==> src/rtl/block_check_sched.sv <==
// -----------------------------------------------------------------------------
// block_check_sched
//
// Shares one BlockChecker (begin/end nesting checker, one ASCII char per clock,
// no enable) between two byte-stream requesters. A whole job is buffered
// first, then the checker is cleared and fed the job without gaps, followed by
// a terminating space. The checker result is sampled and reported together
// with the requester id, the received length and an overflow flag.
//
// Ports
//   clk, reset            system clock, asynchronous active-high reset
//   reqN_valid/data/last  requester N byte stream (N = 0, 1)
//   reqN_ready            requester N byte accepted this cycle
//   chk_reset, chk_in     reset and character input driven into the checker
//   chk_result            checker verdict
//   busy                  a job is in progress
//   done                  one-cycle completion pulse
//   done_id/result/len/ovf  report of the last completed job (held)
// -----------------------------------------------------------------------------
module block_check_sched #(
  parameter int DEPTH      = 64,  // job buffer size in bytes, power of 2, >= 2
  parameter int RESULT_LAT = 1    // checker result latency in cycles, >= 1
) (
  input  logic        clk,
  input  logic        reset,
  input  logic        req0_valid,
  input  logic [7:0]  req0_data,
  input  logic        req0_last,
  output logic        req0_ready,
  input  logic        req1_valid,
  input  logic [7:0]  req1_data,
  input  logic        req1_last,
  output logic        req1_ready,
  output logic        chk_reset,
  output logic [7:0]  chk_in,
  input  logic        chk_result,
  output logic        busy,
  output logic        done,
  output logic        done_id,
  output logic        done_result,
  output logic [15:0] done_len,
  output logic        done_ovf
);

  localparam int AW = $clog2(DEPTH);
  localparam int WW = (RESULT_LAT > 1) ? $clog2(RESULT_LAT) : 1;
  localparam logic [WW-1:0] WAIT_LAST = WW'(RESULT_LAT - 1);

  typedef enum logic [2:0] {
    S_IDLE, S_LOAD, S_CLEAR, S_REPLAY, S_FLUSH, S_WAIT, S_REPORT
  } state_t;

  state_t        state, state_nxt;
  logic          grant;      // requester owning the current job
  logic          rr_last;    // requester served by the previous job
  logic [AW:0]   wr_ptr;     // one extra bit so "buffer full" is representable
  logic [AW-1:0] rd_ptr;
  logic [15:0]   len;
  logic          ovf;
  logic [WW-1:0] wait_cnt;
  logic [7:0]    mem [DEPTH];

  logic          any_valid;
  logic          grant_nxt;
  logic          sel_valid;
  logic          sel_last;
  logic [7:0]    sel_data;
  logic          beat;
  logic          buf_full;
  logic [AW:0]   last_idx;
  logic          replay_end;

  assign any_valid = req0_valid | req1_valid;
  // With both requesting, the one not served last time wins.
  assign grant_nxt = (req0_valid & req1_valid) ? ~rr_last : req1_valid;

  assign sel_valid = grant ? req1_valid : req0_valid;
  assign sel_last  = grant ? req1_last  : req0_last;
  assign sel_data  = grant ? req1_data  : req0_data;
  assign beat      = (state == S_LOAD) & sel_valid;

  // wr_ptr stops exactly at DEPTH, so its top bit alone flags a full buffer.
  assign buf_full   = wr_ptr[AW];
  // wr_ptr equals the stored byte count, min(len, DEPTH), which is >= 1.
  assign last_idx   = wr_ptr - (AW + 1)'(1);
  assign replay_end = ({1'b0, rd_ptr} == last_idx);

  // ---------------------------------------------------------------------------
  // FSM: state register
  // ---------------------------------------------------------------------------
  // NOTE: state-holding processes use non-blocking assignments so every
  // register samples the pre-edge values of the others.
  always_ff @(posedge clk or posedge reset) begin
    if (reset) state <= S_IDLE;
    else       state <= state_nxt;
  end

  // ---------------------------------------------------------------------------
  // FSM: next-state logic
  // ---------------------------------------------------------------------------
  // NOTE: default assignment first so no path through the case infers a latch.
  always_comb begin
    state_nxt = state;
    case (state)
      S_IDLE:   if (any_valid)           state_nxt = S_LOAD;
      S_LOAD:   if (beat && sel_last)    state_nxt = S_CLEAR;
      S_CLEAR:                           state_nxt = S_REPLAY;
      S_REPLAY: if (replay_end)          state_nxt = S_FLUSH;
      S_FLUSH:                           state_nxt = S_WAIT;
      S_WAIT:   if (wait_cnt == WAIT_LAST) state_nxt = S_REPORT;
      S_REPORT:                          state_nxt = S_IDLE;
      default:                           state_nxt = S_IDLE;
    endcase
  end

  // ---------------------------------------------------------------------------
  // FSM: outputs
  // ---------------------------------------------------------------------------
  always_comb begin
    // The checker stays cleared while idle so stray input never accumulates.
    chk_reset  = reset | (state == S_IDLE) | (state == S_CLEAR);
    chk_in     = (state == S_REPLAY) ? mem[rd_ptr] : 8'h20;
    req0_ready = (state == S_LOAD) & ~grant;
    req1_ready = (state == S_LOAD) &  grant;
    busy       = (state != S_IDLE);
  end

  // ---------------------------------------------------------------------------
  // Datapath registers
  // ---------------------------------------------------------------------------
  always_ff @(posedge clk or posedge reset) begin
    if (reset) begin
      grant       <= 1'b0;
      rr_last     <= 1'b1;
      wr_ptr      <= '0;
      rd_ptr      <= '0;
      len         <= '0;
      ovf         <= 1'b0;
      wait_cnt    <= '0;
      done        <= 1'b0;
      done_id     <= 1'b0;
      done_result <= 1'b0;
      done_len    <= '0;
      done_ovf    <= 1'b0;
    end else begin
      done <= 1'b0;
      case (state)
        S_IDLE: begin
          if (any_valid) grant <= grant_nxt;
        end
        S_LOAD: begin
          if (beat) begin
            if (!buf_full) wr_ptr <= wr_ptr + (AW + 1)'(1);
            else           ovf    <= 1'b1;
            if (len != 16'hFFFF) len <= len + 16'd1;
          end
        end
        S_CLEAR:  rd_ptr   <= '0;
        S_REPLAY: rd_ptr   <= rd_ptr + AW'(1);
        S_FLUSH:  wait_cnt <= '0;
        S_WAIT:   wait_cnt <= wait_cnt + WW'(1);
        S_REPORT: begin
          done        <= 1'b1;
          done_result <= chk_result;
          done_id     <= grant;
          done_len    <= len;
          done_ovf    <= ovf;
          rr_last     <= grant;
          len         <= '0;
          ovf         <= 1'b0;
          wr_ptr      <= '0;
        end
        default: ;
      endcase
    end
  end

  // NOTE: the job buffer has no reset; every byte read during replay was
  // written earlier in the same job, so stale contents are never observed.
  always_ff @(posedge clk) begin
    if (beat && !buf_full) mem[wr_ptr[AW-1:0]] <= sel_data;
  end

endmodule

==> config.mk <==
export PLATFORM = asap7
export DESIGN_NAME = block_check_sched
export DESIGN_NICKNAME = d
export VERILOG_FILES = /design/src/rtl/block_check_sched.sv
export SDC_FILE = /design/constraint.sdc
export NUM_CORES = 1
export LEC_CHECK = 0
export BUFFER_PORTS_ARGS = -buffer_cell BUFx4_ASAP7_75t_R
export CAP_MARGIN = 30
export CELL_PAD_IN_SITES_DETAIL_PLACEMENT = 1
export CELL_PAD_IN_SITES_GLOBAL_PLACEMENT = 2
export CORE_MARGIN = 1
export CORE_UTILIZATION = 46
export CORNER = BC
export CTS_CLUSTER_DIAMETER = 20
export DETAILED_ROUTE_END_ITERATION = 6
export GPL_ROUTABILITY_DRIVEN = 0
export PLACE_DENSITY = 0.94
export SLEW_MARGIN = 5
export SYNTH_ARGS = -nofsm -noshare
export SYNTH_HDL_FRONTEND = slang
export SYNTH_SLANG_ARGS = --single-unit
==> constraint.sdc <==
# times in ps, capacitances in fF
create_clock -name clk -period 580 [get_ports clk]
set_input_delay 174 -clock clk [delete_from_list [all_inputs] [get_ports clk]]
set_output_delay 174 -clock clk [all_outputs]
set_load 2 [all_outputs]
==> asap7_excerpts/config.mk <==
# Some lines of asap7/config.mk
# The design's config.mk overrides what is set with ?=.
export DONT_USE_CELLS          = *x1p*_ASAP7* *xp*_ASAP7*
export DONT_USE_CELLS          += SDF* ICG*
export IO_PLACER_H             ?= M4
export IO_PLACER_V             ?= M5
export PLACE_DENSITY ?= 0.60
export MIN_ROUTING_LAYER       ?= M2
export MIN_CLK_ROUTING_LAYER   ?= M4
export MAX_ROUTING_LAYER       ?= M7
==> asap7_excerpts/tech.lef <==
# Some lines of asap7/lef/asap7_tech_1x_201209.lef
LAYER M2
  TYPE ROUTING ;
  DIRECTION HORIZONTAL ;
  WIDTH 0.018 ;
  PITCH 0.045 0.036 ;
END M2
LAYER M3
  TYPE ROUTING ;
  DIRECTION VERTICAL ;
  PITCH 0.036 ;
  WIDTH 0.018 ;
END M3
LAYER M4
  TYPE ROUTING ;
  DIRECTION HORIZONTAL ;
  PITCH 0.048 ;
  WIDTH 0.024 ;
END M4
LAYER M5
  TYPE ROUTING ;
  DIRECTION VERTICAL ;
  PITCH 0.048 ;
  WIDTH 0.024 ;
END M5
LAYER M6
  TYPE ROUTING ;
  DIRECTION HORIZONTAL ;
  PITCH 0.064 ;
  WIDTH 0.032 ;
END M6
LAYER M7
  TYPE ROUTING ;
  DIRECTION VERTICAL ;
  PITCH 0.064 ;
  WIDTH 0.032 ;
  TYPE ROUTING ;
  DIRECTION VERTICAL ;
END M7
# Some lines of asap7/lef/asap7sc7p5t_28_R_1x_220121a.lef
SITE asap7sc7p5t
  CLASS CORE ;
  SIZE 0.054 BY 0.270 ;
END asap7sc7p5t
==> asap7_excerpts/setRC.tcl <==
# Some lines of asap7/setRC.tcl
# Resistance in kohm and capacitance in fF, per um of wire. Final timing uses extracted values instead.
set_layer_rc -layer M2 -resistance 4.62311E-02 -capacitance 1.84542E-01
set_layer_rc -layer M3 -resistance 3.63251E-02 -capacitance 1.53955E-01
set_layer_rc -layer M4 -resistance 2.03083E-02 -capacitance 1.89434E-01
set_layer_rc -layer M5 -resistance 1.93005E-02 -capacitance 1.71593E-01
set_layer_rc -layer M6 -resistance 1.18619E-02 -capacitance 1.76146E-01
set_layer_rc -layer M7 -resistance 1.25311E-02 -capacitance 1.47030E-01
set_wire_rc -signal -resistance 3.23151E-02 -capacitance 1.73323E-01
set_wire_rc -clock -resistance 5.13971E-02 -capacitance 1.44549E-01
==> asap7_excerpts/cells.lib <==
/* Parts of the Liberty data used for synthesis and timing (excerpt, values as in the source).
   Cells: for some kinds of gate, the type with the most instances after synthesis of run 1. It also
   covers part of the worst setup path after layout of run 1. Delay tables are given for some arcs
   of that path. Further tables are examples, with their first few index points only. Units and
   nominal conditions, the same in each file, are given once. Everything else is left out. */
/* asap7/lib/NLDM/asap7sc7p5t_AO_RVT_FF_nldm_211120.lib.gz */
library (asap7sc7p5t_AO_RVT_FF_nldm_211120) {
  delay_model : table_lookup;
  capacitive_load_unit (1,ff);
  leakage_power_unit : "1pW";
  time_unit : "1ps";
  voltage_unit : "1V";
  input_threshold_pct_fall : 50;
  input_threshold_pct_rise : 50;
  nom_temperature : 0;
  nom_voltage : 0.77;
  output_threshold_pct_fall : 50;
  output_threshold_pct_rise : 50;
  slew_lower_threshold_pct_fall : 10;
  slew_lower_threshold_pct_rise : 10;
  slew_upper_threshold_pct_fall : 90;
  slew_upper_threshold_pct_rise : 90;
  operating_conditions (PVT_0P77V_0C) {
    process : 1;
    temperature : 0;
    voltage : 0.77;
  }
  cell (AO21x1_ASAP7_75t_R) {
    area : 0.08748;
    leakage_power () {
      value : 82.0151;
    }
    pin (Y) {
      direction : output;
      function : "(A1 * A2) + (B)";
      max_capacitance : 46.08;
    }
    pin (A1) {
      direction : input;
      capacitance : 0.620008;
    }
    pin (A2) {
      direction : input;
      capacitance : 0.634173;
    }
    pin (B) {
      direction : input;
      capacitance : 0.634463;
    }
  }
}
/* asap7/lib/NLDM/asap7sc7p5t_INVBUF_RVT_FF_nldm_220122.lib.gz */
library (asap7sc7p5t_INVBUF_RVT_FF_nldm_211120) {
  lu_table_template (delay_template_7x7_x1) {
    variable_1 : input_net_transition;
    variable_2 : total_output_net_capacitance;
  }
  cell (BUFx2_ASAP7_75t_R) {
    area : 0.0729;
    leakage_power () {
      value : 86.9786;
    }
    pin (Y) {
      direction : output;
      function : "A";
      max_capacitance : 92.16;
    }
    pin (A) {
      direction : input;
      capacitance : 0.577042;
    }
  }
  cell (BUFx3_ASAP7_75t_R) {
    area : 0.08748;
    pin (Y) {
      direction : output;
      function : "A";
      max_capacitance : 92.16;
      timing () {
        related_pin : "A";
        timing_sense : positive_unate;
        timing_type : combinational;
        cell_fall (delay_template_7x7_x1) {
          index_1 ("5, 10, 20, 40, 80, 160, 320");
          index_2 ("1.44, 2.88, 5.76, 11.52, 23.04, 46.08, 92.16");
          values ( \
            "12.1753, 13.7857, 16.5021, 21.2998, 30.376, 48.2728, 83.9723", \
            "13.7892, 15.4008, 18.1104, 22.91, 31.9999, 49.9048, 85.5989", \
            "16.8735, 18.4813, 21.196, 26.0084, 35.091, 52.977, 88.6855", \
            "21.4569, 23.1935, 26.0286, 30.9357, 40.0614, 57.9568, 93.6266", \
            "27.9178, 29.7985, 32.795, 37.8172, 47.0131, 64.9496, 100.498", \
            "36.7644, 38.8452, 42.1467, 47.4446, 56.6964, 74.5096, 110.114", \
            "49.6091, 51.953, 55.6697, 61.3955, 71.0156, 88.8578, 124.479" \
          );
        }
      }
    }
    pin (A) {
      direction : input;
      capacitance : 0.693513;
    }
  }
}
/* asap7/lib/NLDM/asap7sc7p5t_OA_RVT_FF_nldm_211120.lib.gz */
library (asap7sc7p5t_OA_RVT_FF_nldm_211120) {
  lu_table_template (delay_template_7x7_x1) {
    variable_1 : input_net_transition;
    variable_2 : total_output_net_capacitance;
  }
  cell (OA21x2_ASAP7_75t_R) {
    area : 0.10206;
    leakage_power () {
      value : 118.393;
    }
    pin (Y) {
      direction : output;
      function : "(A1 * B) + (A2 * B)";
      max_capacitance : 92.16;
      timing () {
        related_pin : "A1";
        timing_sense : positive_unate;
        timing_type : combinational;
        cell_fall (delay_template_7x7_x1) {
          index_1 ("5, 10, 20, 40, 80, 160, 320");
          index_2 ("1.44, 2.88, 5.76, 11.52, 23.04, 46.08, 92.16");
          values ( \
            "16.9888, 19.4744, 23.5925, 30.8285, 44.4644, 71.2803, 124.764", \
            "18.0556, 20.5361, 24.6566, 31.9028, 45.534, 72.3642, 125.871", \
            "20.2547, 22.7275, 26.8179, 34.0033, 47.6281, 74.5127, 127.923", \
            "23.7309, 26.284, 30.5035, 37.8566, 51.5199, 78.3427, 131.831", \
            "29.0106, 31.7012, 36.047, 43.5237, 57.2979, 84.1206, 137.581", \
            "36.7434, 39.6477, 44.2654, 51.9074, 65.7758, 92.7177, 146.326", \
            "48.0763, 51.3305, 56.2412, 64.256, 78.4745, 105.434, 158.912" \
          );
        }
      }
    }
    pin (A1) {
      direction : input;
      capacitance : 0.618357;
    }
    pin (A2) {
      direction : input;
      capacitance : 0.64849;
    }
    pin (B) {
      direction : input;
      capacitance : 0.636321;
    }
  }
}
/* asap7/lib/NLDM/asap7sc7p5t_SIMPLE_RVT_FF_nldm_211120.lib.gz */
library (asap7sc7p5t_SIMPLE_RVT_FF_nldm_250407) {
  cell (NAND2x1_ASAP7_75t_R) {
    area : 0.08748;
    cell_leakage_power : 73.0228;
    leakage_power () {
      value : 73.0228;
    }
    pin (Y) {
      direction : output;
      function : "(!A) + (!B)";
      max_capacitance : 46.08;
    }
    pin (A) {
      direction : input;
      capacitance : 1.07898;
    }
    pin (B) {
      direction : input;
      capacitance : 1.08055;
    }
  }
}
/* asap7/lib/NLDM/asap7sc7p5t_SEQ_RVT_FF_nldm_220123.lib */
library (asap7sc7p5t_SEQ_RVT_FF_nldm_220123) {
  power_lut_template (passive_power_template_7x1) {
    variable_1 : input_transition_time;
  }
  cell (DFFHQNx1_ASAP7_75t_R) {
    area : 0.2916;
    leakage_power () {
      value : 150.698;
    }
    pin (QN) {
      direction : output;
      function : "IQN";
      max_capacitance : 46.08;
    }
    pin (CLK) {
      direction : input;
      capacitance : 0.52201;
      internal_power () {
        when : "(!D * !QN)";
        fall_power (passive_power_template_7x1) {
          index_1 ("5, 10");
          values ( \
            "0.729938, 0.724046" \
          );
        }
      }
    }
    pin (D) {
      direction : input;
      capacitance : 0.62135;
    }
    ff (IQN,IQNN) {
      clocked_on : "CLK";
      next_state : "!D";
    }
  }
}
* The excerpt's cells in the synthesized netlist of run 1 *
cells by type
  library cell                   number  area of all instances (µm²)
  OA21x2                         578     58.991
  NAND2x1                        572     50.039
  DFFHQNx1                       512     149.299
  AO21x1                         227     19.858
  BUFx2                          214     15.601
  BUFx3                          41      3.587
  types not in the excerpt (38)  700     89.171
  total                          2844    386.545

* Cell delays on the worst setup path of the routed design of run 1 *
With extracted wires. A load is pins plus wire; the timer also models wire resistance, so a delay can differ from the table's value at that load.

start of the path
  path type = reg2out
  launch clock arrival = 78.3 ps

arc by arc
  library cell  pins       edge in and out  wire delay to the input (ps)  input slew (ps)  fanout  load capacitance (fF)  arc delay (ps)
  DFFASRHQNx1   CLK -> QN  rise -> fall     0.0                           15.1             3       3.32                   51.0
  BUFx3         A -> Y     fall -> fall     0.7                           29.9             16      17.63                  31.4
  AND2x2        A -> Y     fall -> fall     0.7                           35.9             36      33.88                  58.9
  BUFx3         A -> Y     fall -> fall     1.6                           96.9             17      14.05                  38.9
  AO22x1        B1 -> Y    fall -> fall     6.1                           36.3             1       0.77                   26.9
  OA21x2        A1 -> Y    fall -> fall     0.1                           8.9              1       0.90                   16.9
  AO221x1       A2 -> Y    fall -> fall     0.1                           8.6              1       1.90                   25.6
  OA21x2        B -> Y     fall -> fall     0.4                           17.3             1       3.22                   18.7
  AOI211x1      A2 -> Y    fall -> rise     0.9                           14.7             1       1.46                   14.0
  BUFx4         A -> Y     rise -> rise     0.4                           36.7             1       2.23                   26.3

end of the path
  arrival = 397.9 ps
  required time = 406.0 ps
  path slack = 8.1 ps

==> results of run 1 <==
## flip-flops by register name, summed over array words and instances (netlist names)
signal and flops:
mem 512, done_len 16, len 16, wr_ptr 7, rd_ptr 6, state 3, done 1, done_id 1
done_ovf 1, done_result 1, grant 1, ovf 1, rr_last 1, wait_cnt 1
## metrics by stage
step / setup TNS, ps / setup slack [ps] / instance area (um^2) / total power, mW
floorplan: 0 / 173.5 / 389.0 / 2.959
finish: 0 / 8.075 / 399.7 / 4.358
global route: -1.227 / -1.227 / 399.7 / 4.452
global placement: 0 / 72.02 / 385.8 / 3.201
CTS: 0 / 9.689 / 399.7 / 4.350
detailed placement: 0 / 68.92 / 385.8 / 3.223
## kinds of logic after synthesis
family / Yosys count
XOR/XNOR: 10
AO/OA/AOI/OAI: 1059
flip-flops: 568
AND/OR/NAND/NOR: 860
buffers and inverters: 346
other: 1
## per-layer routing
| layer | track usage | vias up |
|---|---|---|
| M7 | 0 | - |
| M6 | 0 | 0 |
| M5 | 0.01639 | 0 |
| M4 | 0.02232 | 106 |
| M3 | 0.2278 | 1537 |
| M2 | 0.2827 | 15210 |
| M1 | - | 9550 |
## final cells by class
class                      count  area [um^2]
tie                           56        2.449
timing repair buffer          87        8.923
clock buffer                  44        12.20
fill                        5097        436.5
inverter                      86        3.820
multi-input combinational   1929        192.5
clock inverter                12        1.400
tap                          268        7.815
sequential                   568        170.5
## power by group through the flow
| stage | logic (mW) | clock network, mW | registers [mW] |
|---|---|---|---|
| 2_1_floorplan | 1.30 | 0 | 1.66 |
| 3_3_place_gp | 1.50 | 0 | 1.70 |
| 3_5_place_dp | 1.52 | 0 | 1.70 |
| 4_1_cts | 1.54 | 1.17 | 1.65 |
| 5_1_grt | 1.60 | 1.21 | 1.65 |
| 6_report | 1.55 | 1.16 | 1.64 |
## cells in the final DEF, fill, tap and decap left out, types with 11 or more instances in the layout
cell         instances
NAND2x1            572
AND2x2             102
NOR2x1              18
NAND2x2             28
AO221x1             98
AOI21x1             11
BUFx4               54
BUFx16f             28
AO21x1             220
OR4x1               15
AND3x1              33
DFFHQNx1           512
OR2x2               20
DFFASRHQNx1         56
INVx1               82
OA21x2             578
TIEHIx1             56
BUFx3               24
AO32x1              24
OAI21x1             15
OR3x1               47
AO22x1              36
OA211x2             52
## critical path: stages (launching register included)
cell	delay [ps]
DFFASRHQNx1	51
BUFx3	31
AND2x2	59
BUFx3	39
AO22x1	27
OA21x2	17
AO221x1	26
OA21x2	19
AOI211x1	14
BUFx4	26
## worst paths after layout
| check | to | depth (start not counted) |
|---|---|---|
| min reg2reg | rr_last | 1 |
| max reg2reg | mem[24][2] | 8 |
| min | rr_last | 1 |
| max in group asynchronous | done_len[11] | 3 |
| min in group asynchronous | state[0] | 2 |
| max | chk_in[3] | 9 |
==> impl_summary.md, run 1 <==
Floorplan
The total area inside the core boundary comes to approximately 840 um^2. The initial core utilization is 0.4623. The floorplan has 107 rows. The boundary pin count is between 50 and 60. In this run the vertical extent of the chip is 30.99 um. The die is 30.99 um wide. The die footprint is about 960 um^2.

Synth
Yosys instantiated no cell more often than OA21x2. The post-synthesis instance total is ~2800. The mapped netlist covers 386.5 um^2. The share of the synthesized netlist area taken by xor and xnor gates is 0.004149. The synthesized design contains about 570 register bits.

The simple-gate portion of the synthesized area is 0.2022. After synthesis, the largest family of logic cells by area is compound AO/OA/AOI/OAI gates. The share of synthesized area in the top cell type comes to 0.3862.

The share of flip-flops with an asynchronous set or reset after synthesis is 0.09859. The number of distinct standard cells referenced by the synthesized netlist is 44. Dividing the synthesized area by the synthesized cell count gives around 0.14 um^2. The compound-gate portion of the synthesized area is 0.2913. Of the total synthesized cell area, the portion taken by full adders, half adders and majority gates is 0. For this run, the number of Yosys warnings is 1. In the post-synthesis netlist, the biggest area contributors are DFFHQNx1 (39%), OA21x2 (15%), NAND2x1 (13%). For this run, the leading register cell type out of synthesis is DFFHQNx1. The sequential cell area fraction in the yosys report is 0.4412.

Counting instances in the post-synthesis netlist gives the leading cell types as OA21x2 (578), NAND2x1 (572), DFFHQNx1 (512). The leading area contributor after synthesis is DFFHQNx1.

Critical path
The launching element of the worst setup path is rd_ptr[0]. STA classifies the critical path startpoint as a flop. In this run the critical register-to-register path is launched from state[0]. The kind of capture point of the worst setup path is an output port. The maximum fanout along the worst path is 36. STA puts the critical path data arrival time at 398 ps. The worst-case register-to-register setup slack is 146 ps. Data on the critical path is required at its endpoint by 406 ps. By startpoint and endpoint, the worst setup path is classified as flop to output port.

Route
The count of antenna-violating nets left after detailed routing is 0. The first-pass detailed-route iteration total is 4. Summed over all nets, wire length on M3 after detailed routing comes to between 4000 and 5000 um. The topmost layer with routed signal wires is M5. The total via count after detailed routing is 26400. The initial detailed-routing violation count is 629.

After detailed routing, the number of remaining DRC violations is 0. The per-cell via count in the routed design is just under 9. Wires add up to slightly above 9000 um.

For this block, wires on M2 add up to 3796 um. The total M4 wirelength after detailed routing is 939 um. After detailed routing, the average wire length per cell comes to between 3 and 4 um.

Place
Once detailed placement completed, the half-perimeter wirelength came to 5840 um. The number of placed instances, taps included, is 2991. Port buffering added 54 buffers.

Global routing
The first global-routing pass estimated 13880 um of wire. Summed over all layers, the global routing overflow is 0. The global-route usage over all layers is 0.1129. The via count of the first global-routing pass was 23970. The pin count of the biggest net entering global routing is 86.

Run
The tool flagged a number of max-cap violations equal to 0.

Clock network
The total of cells resized after clock tree synthesis is 0. The later pin in the worst-skew pair is clocked with a latency of ~80 ps. The CTS tree is built.

The number of hold buffers added after CTS is 0. The total setup buffers inserted after CTS is 3. The register clock-pin slew on the reported worst setup and hold paths is 15 ps. The CTS root buffer is BUFx8.

The maximum level of the CTS H-tree is 1. Counting every sink on the clock net gives 568. The maximum clock insertion buffer count is 3. The TritonCTS buffer count is 30.

STA
The worst-case clock skew is 9.081 ps. Setup repair after global routing could not meet its margin everywhere. The ratio of final minimum period to clock period is 0.9861.

Setup violations remaining at the end of the flow were counted as 0. The final-report max-slew violation count came to 0. The final hold violation count is 0. The worst path needs 571.9 ps of the cycle, external delays included. The final hold slack is between 40 and 50 ps. Timing would allow up to 1748 MHz. The worst max-slew margin expressed relative to the limit is 0.2197. The slew at the pin with the worst max-slew slack is roughly 250 ps.

Power and ir drop
The clock network fraction of design power is 0.267. In this run the static leakage power is 268.9 nW. The internal portion of the total power is between 2 and 3 mW. The register share of total power is 0.377. In this run the power spent charging and discharging nets is 1.574 mW. The ratio of total power to cell area is 10900 mW/mm^2. The part of the total power dissipated in combinational logic is 0.356.

The switching share of power is 0.3612. The worst voltage drop across the vdd grid is 0.004701 V.

Min path
In this run the most critical hold path is launched from rr_last. The worst min-delay path class is flop to flop.

Cells and area
The core occupancy in the finished layout is 0.4779. The antenna cell count is 0. Of the cells placed in the final design, the portion with a size suffix greater than 1 is 0.3440. The synthesis-to-layout area growth is 3.391%.

The number of nets in the final layout is 2781. Excluding fillers, the count of instances in the completed layout stands at 3050.

Outcome
The flow ran to the end, and the final reports show no timing, DRC or antenna violations.
(Power assumes the default switching activity.)
==> run 2: changes to the inputs <==
--- a/config.mk
+++ b/config.mk
@@ -16,6 +16,7 @@
 export DETAILED_ROUTE_END_ITERATION = 6
 export GPL_ROUTABILITY_DRIVEN = 0
 export PLACE_DENSITY = 0.94
+export RECOVER_POWER = 50
 export SLEW_MARGIN = 5
 export SYNTH_ARGS = -nofsm -noshare
 export SYNTH_HDL_FRONTEND = slang
==> constraint.sdc (replaced) <==
# times in ps, capacitances in fF
create_clock -name clk -period 690 [get_ports clk]
set_input_delay 207 -clock clk [delete_from_list [all_inputs] [get_ports clk]]
set_output_delay 207 -clock clk [all_outputs]
set_load 2 [all_outputs]
==> impl_summary.md, run 2 (synthesized netlist as in run 1, its figures left out) <==
Critical path
The critical path's top delay family is compound AO/OA/AOI/OAI gates (unchanged). The worst-path cell with the longest stage delay was AND2x2 (unchanged). The worst endpoint data arrival time is 433 ps (was 398 ps). The critical path launch point type is a flop (unchanged). The kind of capture point of the worst setup path is an output port (unchanged).

The data required time of the worst path was 483 ps (was 406 ps). The maximum single-stage delay on the critical path came to 76 ps (was 59 ps). The number of buffers and inverters on the critical path is 2 (was 3). The classification of the worst setup path was flop to output port (unchanged).

The maximum fanout along the worst path is 59 (was 36). Crit path cell chain: BUFx3 > AND2x2 > AO21x1 > OR3x1 > AO32x1 > OA211x2 > AOI211x1 > BUFx4 (was BUFx3 > AND2x2 > BUFx3 > AO22x1 > OA21x2 > AO221x1 > OA21x2 > AOI211x1 > BUFx4).

STA
The setup slack of the critical path after layout is 50.28 ps (was 8.075 ps). The minimum clock period is 639.7 ps. The slew at the pin with the worst max-slew slack is 223.1 ps (was 249.7 ps).

The final hold slack is 40.01 ps (was 40.20 ps). Setup repair after global routing missed its margin: false (was true). The total negative slack for setup checks is 0 ps (unchanged). The worst-case clock skew is 8.323 ps (was 9.081 ps). Derived from the worst setup path, the maximum achievable clock frequency is between 1500 and 2000 MHz.

The final hold violation count is 0 (unchanged). The setup-violating endpoint count in the final report was 0 (unchanged). The ratio of final minimum period to clock period is 0.9271. The final-report max-slew violation count was 0 (unchanged).

The worst max-slew margin expressed relative to the limit is 0.3028 (was 0.2197).

Route
The per-cell via count in the routed design is 8.638 (was 8.655). The total via count after detailed routing is 26240 (was 26400). The wire length reported by the detailed router is 9313 um (was 9337 um).

The per-cell routed wire length was 3.066 um (was 3.061 um). The count of antenna-violating nets left after detailed routing came to 0 (unchanged). The first-pass detailed-route iteration total came to 5 (was 4). The initial detailed-routing violation count is 629 (unchanged).

The number of remaining DRC errors is 0 (unchanged).

Global routing
The via count of the first global-routing pass is 23850 (was 23970). The global-route usage over all layers is 0.1127 (was 0.1129). The pin count of the biggest net entering global routing is 90 (was 86). The most used routing layer was M2 (unchanged).

The global route total overflow came to 0 (unchanged). The wire length of the first global-routing pass is 13880 um (about the same). The M4 usage is 0.02113 (was 0.02232). The M3 global-route usage came to 0.2332 (was 0.2278). The M2 track demand over resource in global routing is 0.2790 (was 0.2827).

Clock network
The total setup buffers inserted after CTS was 0 (was 3). The CTS tree is built (unchanged). The CTS root buffer is BUFx8 (unchanged). The maximum level of the CTS H-tree is 1 (unchanged). The total of cells resized after clock tree synthesis is 0 (unchanged). The clock network latency to the later pin of the worst-skew pair is 78 ps (was 80 ps). The register clock-pin slew on the reported worst setup and hold paths is 15 ps (about the same). The TritonCTS buffer count is 29 (was 30). The maximum clock insertion buffer count was 3 (unchanged). The number of hold buffers added after CTS is 0 (unchanged). The number of clock sinks is 568 (unchanged).

Floorplan
The boundary pin count is 55 (unchanged). The floorplan die width came to 30.99 um (unchanged). The row count is 107 (unchanged).

The area of the placeable core is 836.2 um^2 (unchanged). The initial core utilization is 0.4623 (unchanged). The height of the die was 30.99 um (unchanged). The die footprint was 960.3 um^2 (unchanged).

Power and ir drop
The overall power consumption came to 3.638 mW (was 4.358 mW). The ratio of total power to cell area came to 9166 mW/mm^2 (was 10900 mW/mm^2). The worst voltage drop across the vdd grid is 0.003870 V (was 0.004701 V). The static power due to leakage came to 266.2 nW (was 268.9 nW).

Cells and area
The number of nets in the final layout was 2774 (was 2781). The most common library cell in the layout ignoring fill and taps is NAND2x1 (was OA21x2). The fraction of layout cells with a size suffix above 1 is 0.3314 (was 0.3440). The flip-flop count of the largest register after layout was 512 (unchanged). The antenna cell count came to 0 (unchanged). The final standard cell count with taps included and fillers excluded is 3038 (was 3050). The synthesis-to-layout area growth is 2.663% (was 3.391%).

Most frequent cells in the layout: NAND2x1 (593), OA21x2 (578), DFFHQNx1 (512) (was OA21x2 (578), NAND2x1 (572), DFFHQNx1 (512)).

Place
The half-perimeter wire length after placement came to 5856 um (was 5840 um). The number of placed instances, taps included is 2985 (was 2991). The count of input and output buffers is 54 (unchanged). The post-placement setup slack came to 135.0 ps (was 68.92 ps).

Run
The max-capacitance violation count is 0 (unchanged).

Min path
The worst min-delay path class is flop to flop (unchanged).

Outcome
Result of the run: finished, final reports clean (unchanged).
[run 2: cell count changes in the layout (fill, tap and decap cells not counted), sizes merged]
cell,change
INV,-4
CKINVDC,-1
BUF,-7
[run 2: power breakdown]
group	internal, mW	total, mW	switching (mW)
registers	1.31	1.39	0.0791
clock network	0.494	0.932	0.439
logic	0.533	1.32	0.783
[run 2: layer usage]
metal,routed length (um),vias up
M3,4562,1530
M2,3674,15070
M7,0,-
M6,0,0
M5,138,0
M1,-,9531
M4,938,111
[run 2: layout make-up]
| type | instances | area [um^2] |
|---|---|---|
| Clock buffer | 43 | 11.87 |
| Clock inverter | 7 | 0.5686 |
| Fill cell | 5056 | 439.4 |
| Inverter | 86 | 3.805 |
| Multi-Input combinational cell | 1929 | 190.8 |
| Sequential cell | 568 | 170.5 |
| Tap cell | 268 | 7.815 |
| Tie cell | 56 | 2.449 |
| Timing Repair Buffer | 81 | 8.967 |
[run 2: final timing paths]
path / from / endpoint / slack [ps] / cells past startpoint
worst max-delay path: rd_ptr[0] / chk_in[2] / 50 / 8
worst min-delay path: done_id / done_id / 40 / 1
worst max register to register: state[0] / mem[25][3] / 200 / 8
worst min register to register: done_id / done_id / 40 / 1
max in group asynchronous: reset / rr_last / 437 / 3
min in group asynchronous: reset / grant / 182 / 3
[run 2: through the flow]
step / util / cell area (um^2)
6_report: 0.4746 / 396.8
5_1_grt: 0.4746 / 396.8
4_1_cts: 0.4755 / 397.6
3_5_place_dp: 0.4607 / 385.2
3_3_place_gp: 0.4603 / 384.9
2_1_floorplan: - / 389.0
